**src/rtl/slot_packer.sv**
```systemverilog
// Sequential M-bit to N*M-bit slot packer with valid/ready on both sides and a per-slot keep mask.
// Define SLOT_PACK_ADDR_EN to add the i_sel port for addressed (random-order) slot writes.
module slot_packer #(
  parameter int N = 8,
  parameter int M = 8,
  localparam int SW = (N > 1) ? $clog2(N) : 1
) (
  input  logic           i_clk,
  input  logic           i_rst,
  input  logic           i_valid,
  output logic           o_ready,
  input  logic [M-1:0]   i_data,
  input  logic           i_last,
  output logic           o_valid,
  input  logic           i_ready,
  output logic [N*M-1:0] o_data,
  output logic [N-1:0]   o_keep
`ifdef SLOT_PACK_ADDR_EN
  ,
  input  logic [SW-1:0]  i_sel
`endif
);

  logic [N*M-1:0] fill_data;
  logic [N-1:0]   fill_keep;
  logic [N*M-1:0] merged_data;
  logic [N-1:0]   merged_keep;
  logic [SW-1:0]  wr_idx;
  logic           wr_en;
  logic           accept;
  logic           close;
`ifndef SLOT_PACK_ADDR_EN
  logic [SW-1:0]  cnt;
`endif

  assign o_ready = ~o_valid | i_ready;
  assign accept  = i_valid & o_ready;

  // Target slot selection: running counter, or caller-supplied index with out-of-range drop.
  always_comb begin
`ifdef SLOT_PACK_ADDR_EN
    wr_idx = i_sel;
    wr_en  = (32'(i_sel) < 32'(N));
`else
    wr_idx = cnt;
    wr_en  = 1'b1;
`endif
  end

  // Fill buffer as it would look with this beat written in.
  always_comb begin
    merged_data = fill_data;
    merged_keep = fill_keep;
    if (wr_en) begin
      merged_data[wr_idx*M +: M] = i_data;
      merged_keep[wr_idx]        = 1'b1;
    end else begin
      merged_data = fill_data;
      merged_keep = fill_keep;
    end
  end

  // A beat closes the word on i_last or when it completes the last empty slot.
  always_comb begin
`ifdef SLOT_PACK_ADDR_EN
    close = accept & (i_last | (&merged_keep));
`else
    close = accept & (i_last | (cnt == SW'(N - 1)));
`endif
  end

  // Fill buffer and output register; a close and a drain in the same cycle keep o_valid high.
  always_ff @(posedge i_clk) begin
    if (i_rst) begin
      o_valid   <= 1'b0;
      o_data    <= {(N*M){1'b0}};
      o_keep    <= {N{1'b0}};
      fill_data <= {(N*M){1'b0}};
      fill_keep <= {N{1'b0}};
`ifndef SLOT_PACK_ADDR_EN
      cnt       <= {SW{1'b0}};
`endif
    end else begin
      if (close) begin
        o_data  <= merged_data;
        o_keep  <= merged_keep;
        o_valid <= 1'b1;
      end else if (o_valid & i_ready) begin
        o_valid <= 1'b0;
      end else begin
        o_valid <= o_valid;
      end

      if (close) begin
        fill_data <= {(N*M){1'b0}};
        fill_keep <= {N{1'b0}};
`ifndef SLOT_PACK_ADDR_EN
        cnt       <= {SW{1'b0}};
`endif
      end else if (accept) begin
        fill_data <= merged_data;
        fill_keep <= merged_keep;
`ifndef SLOT_PACK_ADDR_EN
        cnt       <= cnt + SW'(1);
`endif
      end else begin
        fill_data <= fill_data;
        fill_keep <= fill_keep;
      end
    end
  end

endmodule

```
**config.mk**
```make
export PLATFORM = asap7
export DESIGN_NAME = slot_packer
export DESIGN_NICKNAME = d
export VERILOG_FILES = /design/src/rtl/slot_packer.sv
export SDC_FILE = /design/constraint.sdc
export NUM_CORES = 1
export LEC_CHECK = 0
export BUFFER_PORTS_ARGS = -buffer_cell BUFx4_ASAP7_75t_R
export CORE_MARGIN = 1.2
export CORE_UTILIZATION = 40
export CORNER = BC
export DETAILED_ROUTE_END_ITERATION = 8
export PLACE_DENSITY_LB_ADDON = 0.05
export SLEW_MARGIN = 20
export SYNTH_ARGS = -nofsm -noshare
export SYNTH_HDL_FRONTEND = slang
export SYNTH_SLANG_ARGS = --single-unit
```
**constraint.sdc**
```tcl
# times in ps, capacitances in fF
create_clock -name i_clk -period 365 [get_ports i_clk]
set_input_delay 91.25 -clock i_clk [delete_from_list [all_inputs] [get_ports i_clk]]
set_output_delay 91.25 -clock i_clk [all_outputs]
set_load 5 [all_outputs]
```
# Word level (Yosys, flattened, before mapping)
# Cells that the tools add are included.
[classes]
n_eq_ne = 1
shift = 2
n_mux = 5
n_bitwise = 7
magnitude_cmp = 2
n_reduce_logical = 3
n_addsub = 2
[op_table]
columns = ["cell", "count"]
rows = [
  ["$bwmux W64", 1],
  ["$shift A8 B34 Y64 const A", 1],
  ["$shiftx A8 B34 Y64", 1],
  ["$neg A6 Y34", 1],
  ["$or A8 B8 Y8", 1],
  ["$lt A3 B4 Y1 const B", 1],
  ["$add A3 B1 Y3 const B", 1],
  ["$and A1 B1 Y1", 3],
  ["$demux W1 S3", 1],
  ["$eq A3 B3 Y1 const B", 1],
  ["$ge A3 B1 Y1 const B", 1],
  ["$mux W1", 3],
  ["$or A1 B1 Y1", 2],
  ["$reduce_bool A2 Y1", 1],
  ["$reduce_or A2 Y1", 1],
  ["$logic_and A1 B1 Y1", 1],
  ["$not A1 Y1", 1],
]
[word_totals]
ff_bits = 148
wordCells = 28
output_inout_bits = 74
input_bits = 13

# Longest topological paths before layout
# Gate-level depths: netlist of run 1.
[depth]
depth_word = 5
depth_mapped = 7

# Worst setup path after synthesis of run 1
# No wires, ideal clock.
[synth_timing]
path_type = "input-to-reg"
from = "input i_valid"
to = "register fill_data[17]"
arrival_ps = 220.4
slack_ps = 134.5
required_time_ps = 354.9
path_buffers = 3
cell_stages = 7
cell_sequence = "OA21x2 BUFx2 OAI21x1 AND2x4 BUFx6f BUFx3 OA211x2"
[synth_via]
elab_chain_len = 3
[synth_rtl]
columns = ["item", "line_no", "source"]
rows = [
  ["from (decl)", "10", "input logic i_valid,"],
  ["$and A1 B1 Y1 (*)", "37", "assign accept = i_valid & o_ready;"],
  ["$and A1 B1 Y1", "68", "close = accept & (i_last | (cnt == SW'(N - 1)));"],
  ["$reduce_or A2 Y1 (no line)", "n/a", ""],
  ["to (signal assigned)", "78", "fill_data <= {(N*M){1'b0}};"],
  ["to (signal assigned)", "95", "fill_data <= {(N*M){1'b0}};"],
  ["to (signal assigned)", "101", "fill_data <= merged_data;"],
  ["to (decl)", "24", "logic [N*M-1:0] fill_data;"],
]
# Mark *: on every way between the ends. The rest lies on a longest branch, timed or not.
# A chain may end at the register's enable or synchronous reset.

# Worst setup path in the final report of run 1
[layout_timing]
from = "register cnt[2]"
to = "register o_data[16]"
[layout_via]
elab_chain_len = 3
[layout_rtl]
columns = ["item", "line_no", "source"]
rows = [
  ["from (decl)", "33", "logic [SW-1:0] cnt;"],
  ["from (signal assigned)", "81", "cnt <= {SW{1'b0}};"],
  ["from (signal assigned)", "98", "cnt <= {SW{1'b0}};"],
  ["from (signal assigned)", "104", "cnt <= cnt + SW'(1);"],
  ["$neg A6 Y34 / $eq A3 B3 Y1 (equally long branches)", "55, 68", ""],
  ["$shiftx A8 B34 Y64, or another cell as far along", "55", "merged_data[wr_idx*M +: M] = i_data;"],
  ["$bwmux W64 / $and A1 B1 Y1 (equally long branches)", "55, 68", ""],
  ["to (signal assigned)", "76", "o_data <= {(N*M){1'b0}};"],
  ["to (signal assigned)", "85", "o_data <= merged_data;"],
  ["to (decl)", "16", "output logic [N*M-1:0] o_data,"],
]
# Parallel ways exist; a longest one is shown, timed or not.

==> summary.txt, run 1 <==
Final layout
  • Layout overhead on the synthesized area: 13.44%
  • Antenna diodes: 0
  • Nets: about 740
  • Layout cell share with drive strength beyond 1: 0.3378
  • Non-filler instance count after layout: roughly 850
  • Fill cells: 1162

Global routing
  • Grt ovf: 0
  • Gr usage total: 0.08470
  • Number of global-route vias before repair: between 6000 and 7000
  • Largest net degree at the start of global routing: 65
  • First-pass GRT wire length: 3405 um

Timing
  • Post-layout minimum cycle time: between 200 and 300 ps
  • Post-Route Skew: between 3 and 4 ps
  • Slew Viols, Final: 0
  • Fin crit share: 0.8072
  • Endpoints failing setup: 0
  • Final hold vios: 0
  • Worst Max-Slew Pin Slew: 146.8 ps
  • Max-Slew Margin vs Limit: 0.5412
  • Maximum clock rate: ~3.4 GHz
  • Final worst setup slack: between 70 and 80 ps
  • RSZ-0062 raised after global routing: no
  • TNS Setup: 0 ps

Status
  • Run status: finished, final reports clean

Pwr
  • PD cells: between 10000 and 15000 mW/mm^2
  • Static leakage: between 60 and 70 nW
  • Maximum VDD drop: around 0.0045 V

Clock tree
  • Worst-Skew Late Latency: 62 ps
  • CTS H-Tree Depth: 4
  • Post-CTS setup buffer count: 0
  • CTS tree: built
  • CTS Hold Bufs: 0
  • Clk sinks: 148
  • Num CTS Buffers: 17
  • Clock buffer depth: 2
  • Root cell of the clock tree: BUFx4
  • Worst-path clk slew: between 10 and 15 ps
  • Post-cts resize count: 0

Drt
  • Antenna Nets Post-Route: 0
  • First-pass DRT Iterations: 4
  • WL per Instance: roughly 2.6 um
  • Post-detailed-route via-to-cell ratio: between 7 and 8
  • Routed vias: about 6500
  • DRT iter0 DRCs: 161
  • DR WL M4: between 150 and 200 um
  • WL M2: roughly 900 um
  • M3 routed WL: approximately 1100 um
  • DRC: 0
  • Post-Route WL: 2219 um

Yosys
  • Mean Syn Cell Area: approximately 0.14 um^2
  • Sequential-to-total area share from yosys stat: 0.4481
  • Main area contributors after synthesis: DFFHQNx1 (45%), OA211x2 (14%), AOI211x1 (11%)
  • Yosys top cell by area: DFFHQNx1
  • Commonest cells in the synthesized netlist: DFFHQNx1 (148), OA211x2 (116), INVx1 (88)
  • Synth warn: 1
  • Post-synth ARST share: 0
  • Post-synth top area share: 0.4481
  • Cell Area, Synth: 96.30 um^2
  • Post-Synthesis Cells: approximately 680
  • Mapped Nets: ~700
  • Yosys cell types: 24
  • Seq cells post-synth: between 100 and 150
  • Most frequent cell after synthesis: DFFHQNx1
  • Top FF cell, synth: DFFHQNx1

Placement
  • Hpwl dp: approximately 1400 um
  • PortBufs: 86
  • Dpl ws: about 76 ps
  • Gp weighted congestion: between 0.5 and 0.6
  • Placed Instances: 822

Floorplanning
  • Die span in y: between 15 and 20 um
  • Top Ports: 87
  • Die W: roughly 18 um
  • Die ar.: 321.0 um^2
  • Starting density of the core: 0.4124
  • Core ar.: approximately 230 um^2
  • Rows: 56

Setup path
  • Worst setup EP type: flip-flop
  • R2R depth: 4
  • Slowest CP cell: DFFHQNx1
  • Crit-path max cell delay: ~94 ps
  • CP required: around 400 ps
  • Worst path cell trace: NOR3x2 -> OA21x2 -> OA211x2 -> AOI211x1
  • CP Class: reg2reg
  • Max Fanout on Critical Path: 64
  • Critical path launch point type: flip-flop
  • Arr. time, crit path: around 340 ps

Hold path
  • Worst hold path depth: 1
  • Hold WC Path Type: reg2reg

Job
  • Max cap viols: 0
[cell families after synthesis]
logic type                share of synthesized area
xor gates and xnor gates                   0.001665
buffers and inverters                        0.1051
AOI/OAI and AO/OA                            0.3046
and+or+nand+nor                              0.1405
DFF                                          0.4481
[final timing paths]
kind | slack [ps] | to | from
worst max-delay path | 70 | o_data[16] | cnt[2]
worst min-delay path | 36 | fill_keep[3] | fill_keep[3]
worst max register to register | 70 | o_data[16] | cnt[2]
worst min register to register | 36 | fill_keep[3] | fill_keep[3]
[placed cells by master (no fill, tap or decap)]
| cell type | Yosys | layout |
|---|---|---|
| OR4x1 | 12 | 12 |
| BUFx3 | 12 | 7 |
| AOI21x1 | 17 | 17 |
| BUFx4f | 8 | 3 |
| DFFHQNx1 | 148 | 148 |
| OA21x2 | 2 | 2 |
| BUFx2 | 40 | 1 |
| NOR2x1 | 14 | 14 |
| INVx1 | 88 | 88 |
| NAND2x1 | 77 | 77 |
| NOR3x2 | 1 | 1 |
| OR3x1 | 23 | 23 |
| BUFx4 | 0 | 87 |
| INVx2 | 1 | 1 |
| INVx3 | 0 | 1 |
| BUFx12 | 0 | 4 |
| BUFx24 | 0 | 3 |
| NAND2x2 | 2 | 2 |
| OR2x2 | 1 | 1 |
| OA211x2 | 116 | 116 |
| BUFx10 | 0 | 16 |
| XNOR2x2 | 1 | 1 |
| AO21x1 | 33 | 33 |
| AND3x1 | 8 | 8 |
| INVx5 | 0 | 1 |
| AND4x1 | 8 | 8 |
| AND2x4 | 1 | 1 |
| BUFx6f | 9 | 2 |
| OAI21x1 | 2 | 2 |
| AOI211x1 | 60 | 60 |
[per-stage QoR]
step                hold slack [ps]  area, um^2  total power [mW]    util
floorplan                     34.55       96.30            0.8489       -
global placement              35.53       103.0            0.8976  0.4412
detailed placement            36.13       103.0            0.8976  0.4412
CTS                           36.35       109.2             1.598  0.4678
global route                  37.32       109.2             1.629  0.4678
finish                        36.15       109.2             1.592  0.4678
[final cells by class]
type	count	area [um^2]	area share
inverters	89	3.907	0.03577
repair buffers	95	9.681	0.08862
well taps	112	3.266	0.02989
clock buffers	28	6.036	0.05525
multi-input cells	378	43.03	0.3938
flip-flops and latches	148	43.16	0.3950
clock inverters	2	0.1750	0.001601
[where the power goes]
group          switching (mW)  internal [mW]
registers              0.0191          0.649
clock network           0.247          0.467
logic                   0.125         0.0855
total                   0.390           1.20
[layer usage]
layer	track usage	part of all wire	up-vias
M3	0.1743	0.50	322
M6	0	0	0
M2	0.1882	0.40	3609
M7	0	0	-
M1	-	-	2470
M4	0.02997	0.073	63
M5	0.01884	0.021	0
[state kept, by name, summed over array words and instances (netlist names)]
register	count
cnt	3
fill_keep	8
o_keep	8
o_data	64
fill_data	64
o_valid	1
[worst max-delay path: cells and delay by family (launching register included)]
| kind | cells | cell delay [ps] |
|---|---|---|
| DFF | 1 | 94 |
| AOI/OAI and AO/OA | 3 | 144 |
| and+or+nand+nor | 1 | 31 |
(Power assumes the default switching activity.)
==> run 2: changes to the inputs <==
==> constraint.sdc (replaced) <==
# times in ps, capacitances in fF
create_clock -name i_clk -period 250 [get_ports i_clk]
set_input_delay 62.5 -clock i_clk [delete_from_list [all_inputs] [get_ports i_clk]]
set_output_delay 62.5 -clock i_clk [all_outputs]
set_load 5 [all_outputs]
==> run 2 against run 1 <==
Compared with the run above:
- routed wire length decreased by 0.81%
- non-clock buffer count rose by 18
- flip-flop and latch count unchanged
- sequential share of layout area decreased by 0.79 points
- clock skew down 0.21 ps
- core utilization up 0.95 points
- power grew 51%
- critical path depth grew 1
- die area stayed put
- count of clock-buffer cells in the layout fell by 1
- clock power up 55%
- largest cell class unchanged
==> summary.txt, run 2 (synthesis results as in run 1) <==
Setup path
  • CP Class: reg2reg
  • Worst setup EP type: flip-flop
  • Critical path launch point type: flip-flop
  • R2R setup slack: 29 ps
  • Arr. time, crit path: 268 ps
  • CP required: slightly below 300 ps
  • Max Fanout on Critical Path: 9
  • R2R depth: 5
  • R2r endpoint: o_data[42]
  • Worst reg2reg path startpoint: cnt[2]

Clock tree
  • Num CTS Buffers: 17
  • CTS tree: built
  • CTS Hold Bufs: 0
  • Post-CTS setup buffer count: 0
  • Worst-Skew Late Latency: between 60 and 70 ps
  • Clk sinks: 148
  • Worst-path clk slew: roughly 14 ps
  • CTS H-Tree Depth: 4
  • Root cell of the clock tree: BUFx4
  • Clock buffer depth: 2
  • Post-cts resize count: 0

Hold path
  • Worst hold path depth: 2
  • Hold WC Path Type: in2reg
  • Worst hold path endpoint: o_data[57]
  • HP Start: i_rst

Pwr
  • Static leakage: between 60 and 70 nW
  • PD cells: about 21000 mW/mm^2
  • Total chip power: roughly 2.4 mW
  • Maximum VDD drop: just under 0.006 V

Final layout
  • Layout overhead on the synthesized area: 15.75%
  • Layout cell share with drive strength beyond 1: 0.3544
  • Antenna diodes: 0
  • Most frequent cells in the layout: DFFHQNx1 (148), OA211x2 (116), INVx1 (88)
  • Regs by FF count: fill_data (64), o_data (64)
  • Layout Utilization: 0.4773
  • Most common cell after layout, fill and taps aside: DFFHQNx1
  • Nets: 760

Drt
  • Post-detailed-route via-to-cell ratio: approximately 7.6
  • DR WL M4: approximately 150 um
  • DRT iter0 DRCs: 176
  • Post-Route WL: roughly 2200 um
  • WL per Instance: around 2.5 um
  • M3 routed WL: between 1000 and 1500 um
  • Routed vias: approximately 6600
  • Top Layer Used: M5
  • Antenna Nets Post-Route: 0
  • WL M2: 929 um
  • DRC: 0
  • First-pass DRT Iterations: 3

Timing
  • Post-Route Skew: about 3 ps
  • Post-layout minimum cycle time: ~220 ps
  • Max-Slew Margin vs Limit: 0.6423
  • Final hold vios: 0
  • TNS Setup: 0 ps
  • Worst Max-Slew Pin Slew: between 100 and 150 ps
  • Hold slack final: 17.52 ps
  • Endpoints failing setup: 0
  • Maximum clock rate: about 4.5 GHz
  • Slew Viols, Final: 0
  • Fin crit share: 0.8858
  • RSZ-0062 raised after global routing: no

Floorplanning
  • Top Ports: 87
  • Core ar.: 233.5 um^2
  • Die W: 17.92 um
  • Die span in y: between 15 and 20 um
  • Starting density of the core: 0.4124
  • Die ar.: roughly 320 um^2
  • Rows: 56

Global routing
  • First-pass GRT wire length: between 3000 and 4000 um
  • Gr usage total: 0.08440
  • Largest net degree at the start of global routing: 58
  • Grt ovf: 0
  • Number of global-route vias before repair: 6120

Placement
  • Hpwl dp: about 1400 um
  • Gp weighted congestion: between 0.5 and 0.6
  • PortBufs: between 80 and 90

Status
  • Run status: finished, final reports clean

Job
  • Max cap viols: 0
[run 2: metrics by stage]
stage	instances	worst slack, ps	area, um^2
final	871	28.55	111.5
after floorplan	684	48.22	96.30
after CTS	871	32.47	111.5
after global routing	871	25.17	111.5
after detailed placement	840	15.60	104.7
after global placement	840	17.46	104.7
[run 2: worst max path at each step]
stage / to / from / slack, ps
final: o_data[42] / cnt[2] / 29
after global routing: o_data[44] / cnt[2] / 25
after CTS: o_data[41] / cnt[2] / 32
after detailed placement: fill_data[57] / i_valid / 16
after global placement: fill_data[63] / i_valid / 17
after floorplan: fill_data[17] / i_valid / 48
[run 2: worst max-delay path, stage by stage, from the launching register on]
cell      delay (ps)
DFFHQNx1          61
BUFx3             30
NOR2x1            31
NAND2x1           32
OA211x2           35
AOI211x1          11
[run 2: metal layers]
layer  global-route usage  up-vias
M3                 0.1669      339
M1                      -     2507
M5                0.02286        0
M6                      0        0
M4                0.02026       62
M2                 0.2010     3678
M7                      0        -
[run 2: area by class of cell]
cell class / count / area [um^2]
Inverter: 89 / 3.907
Multi-Input combinational cell: 378 / 43.03
Fill cell: 1191 / 122.0
Sequential cell: 148 / 43.16
Clock buffer: 27 / 6.328
Timing Repair Buffer: 113 / 11.37
Clock inverter: 4 / 0.4082
Tap cell: 112 / 3.266
[run 2: report_power, final]
group	leakage (nW)	total, mW	switching (mW)	internal (mW)
Clock	6.49	1.11	0.379	0.732
Sequential	24.2	0.973	0.0259	0.947
Combinational	35.8	0.312	0.185	0.127
Total	66.5	2.40	0.589	1.81
==> run 3: changes to the inputs <==
--- a/config.mk
+++ b/config.mk
@@ -10,6 +10,7 @@
 export CORE_UTILIZATION = 40
 export CORNER = BC
 export DETAILED_ROUTE_END_ITERATION = 8
+export MAX_ROUTING_LAYER = M5
 export PLACE_DENSITY_LB_ADDON = 0.05
 export SLEW_MARGIN = 20
 export SYNTH_ARGS = -nofsm -noshare
==> run 3 against run 2 <==
Compared with the run above:
- register-to-register slack gained 7 ps
- count of clock-buffer cells in the layout grew 1
- power shrank 5.0%
- critical path type unchanged
- sequential power is essentially flat
- clock skew grew 0.35 ps
- routed wire length shrank 1.3%
- core utilization shrank 0.36 points
- global-route usage grew 2.3 points
- critical path depth is the same
==> summary.txt, run 3 (synthesis results as in run 1) <==
Status
  • Run status: finished, final reports clean

Setup path
  • Worst setup EP type: flip-flop
  • CP required: 297 ps
  • R2r endpoint: o_data[47]
  • R2R depth: 5
  • R2R setup slack: 36 ps
  • Arr. time, crit path: 261 ps
  • Critical path launch point type: flip-flop
  • Worst reg2reg path startpoint: cnt[2]
  • CP Class: reg2reg
  • Max Fanout on Critical Path: 9

Timing
  • Post-Route Skew: roughly 3.4 ps
  • Slew Viols, Final: 0
  • Fin crit share: 0.8571
  • RSZ-0062 raised after global routing: no
  • Post-layout minimum cycle time: 214.3 ps
  • Final hold vios: 0
  • Maximum clock rate: 4.667 GHz
  • TNS Setup: 0 ps
  • Max-Slew Margin vs Limit: 0.6573
  • Endpoints failing setup: 0
  • Worst Max-Slew Pin Slew: ~110 ps

Placement
  • Placement Cell Area: roughly 100 um^2
  • Hpwl dp: roughly 1400 um
  • PortBufs: 86
  • Placed Instances: between 800 and 900
  • Gp weighted congestion: around 0.60

Drt
  • Routed vias: between 6000 and 7000
  • DRT iter0 DRCs: 167
  • WL per Instance: roughly 2.5 um
  • First-pass DRT Iterations: 4
  • WL M2: between 900 and 1000 um
  • Post-Route WL: 2172 um
  • DR WL M4: between 100 and 150 um
  • Post-detailed-route via-to-cell ratio: between 7 and 8
  • Antenna Nets Post-Route: 0
  • DRC: 0
  • M3 routed WL: 1021 um

Clock tree
  • Root cell of the clock tree: BUFx4
  • Clock buffer depth: 2
  • Worst-Skew Late Latency: 61 ps
  • CTS tree: built
  • Post-cts resize count: 0
  • Num CTS Buffers: 17
  • Clk sinks: 148
  • Worst-path clk slew: 14 ps
  • CTS Hold Bufs: 0
  • CTS H-Tree Depth: 4
  • Post-CTS setup buffer count: 0

Final layout
  • Non-filler instance count after layout: a little under 900
  • Antenna diodes: 0
  • Most frequent cells in the layout: DFFHQNx1 (148), OA211x2 (116), INVx1 (88)
  • Most common cell after layout, fill and taps aside: DFFHQNx1
  • Final instance area: between 100 and 150 um^2
  • Nets: 760
  • Layout cell share with drive strength beyond 1: 0.3544
  • Layout overhead on the synthesized area: 14.88%
  • Regs by FF count: fill_data (64), o_data (64)

Global routing
  • First-pass GRT wire length: about 3400 um
  • M4 Resource Use GR: 0.02257
  • M3 Use GR: 0.1581
  • GR Util M2: 0.2017
  • Largest net degree at the start of global routing: 58
  • GR peak layer: M2
  • Number of global-route vias before repair: approximately 6100
  • Gr usage total: 0.1078
  • Grt ovf: 0

Hold path
  • HP Start: i_rst
  • Worst hold path depth: 2
  • Hold WC Path Type: in2reg
  • Worst hold path endpoint: o_data[56]

Floorplanning
  • Rows: 56
  • Starting density of the core: 0.4124
  • Die W: 17.92 um
  • Die span in y: ~18 um
  • Die ar.: approximately 320 um^2
  • Top Ports: a little under 90
  • Core ar.: 233.5 um^2

Pwr
  • Total chip power: 2.275 mW
  • Static leakage: around 66 nW
  • Maximum VDD drop: roughly 0.0069 V
  • PD cells: about 21000 mW/mm^2

Job
  • Max cap viols: 0
run 3: stage by stage:
stage                     worst slack [ps]    util  hold WS, ps
after floorplan                      48.22       -        34.55
after global placement               16.65  0.4485        35.66
after detailed placement             15.80  0.4485        35.95
after CTS                            33.82  0.4738        17.82
after global routing                 27.30  0.4738        16.82
final                                35.72  0.4738        18.95
run 3: layout make-up:
cell class,instances,area [um^2]
Inverter,89,3.907
Clock inverter,3,0.2770
Timing Repair Buffer,113,11.37
Multi-Input combinational cell,378,43.03
Tap cell,112,3.266
Sequential cell,148,43.16
Fill cell,1170,122.9
Clock buffer,28,5.628
run 3: routing by layer:
metal / vias up / share of wire
M7: - / 0
M6: 0 / 0
M3: 335 / 0.47
M1: 2507 / -
M2: 3530 / 0.43
M4: 61 / 0.066
M5: 0 / 0.029
run 3: how the worst max path moves through the flow:
stage | start | end | slack, ps | depth (start not counted)
6_report | cnt[2] | o_data[47] | 36 | 5
5_1_grt | cnt[1] | o_data[26] | 27 | 5
4_1_cts | o_valid | o_ready | 34 | 2
3_5_place_dp | i_valid | fill_data[59] | 16 | 6
3_3_place_gp | i_valid | fill_data[59] | 17 | 6
2_1_floorplan | i_valid | fill_data[17] | 48 | 7
run 3: worst max-delay path, stage by stage (launching register included):
cell      delay [ps]
DFFHQNx1          60
BUFx3             30
NOR2x1            29
NAND2x1           32
OA211x2           34
AOI211x1          11
run 3: power by group:
part / leakage (nW) / internal [mW] / switching [mW]
Clock: 5.55 / 0.633 / 0.358
Sequential: 24.2 / 0.947 / 0.0269
Combinational: 35.8 / 0.127 / 0.183
Total: 65.5 / 1.71 / 0.568
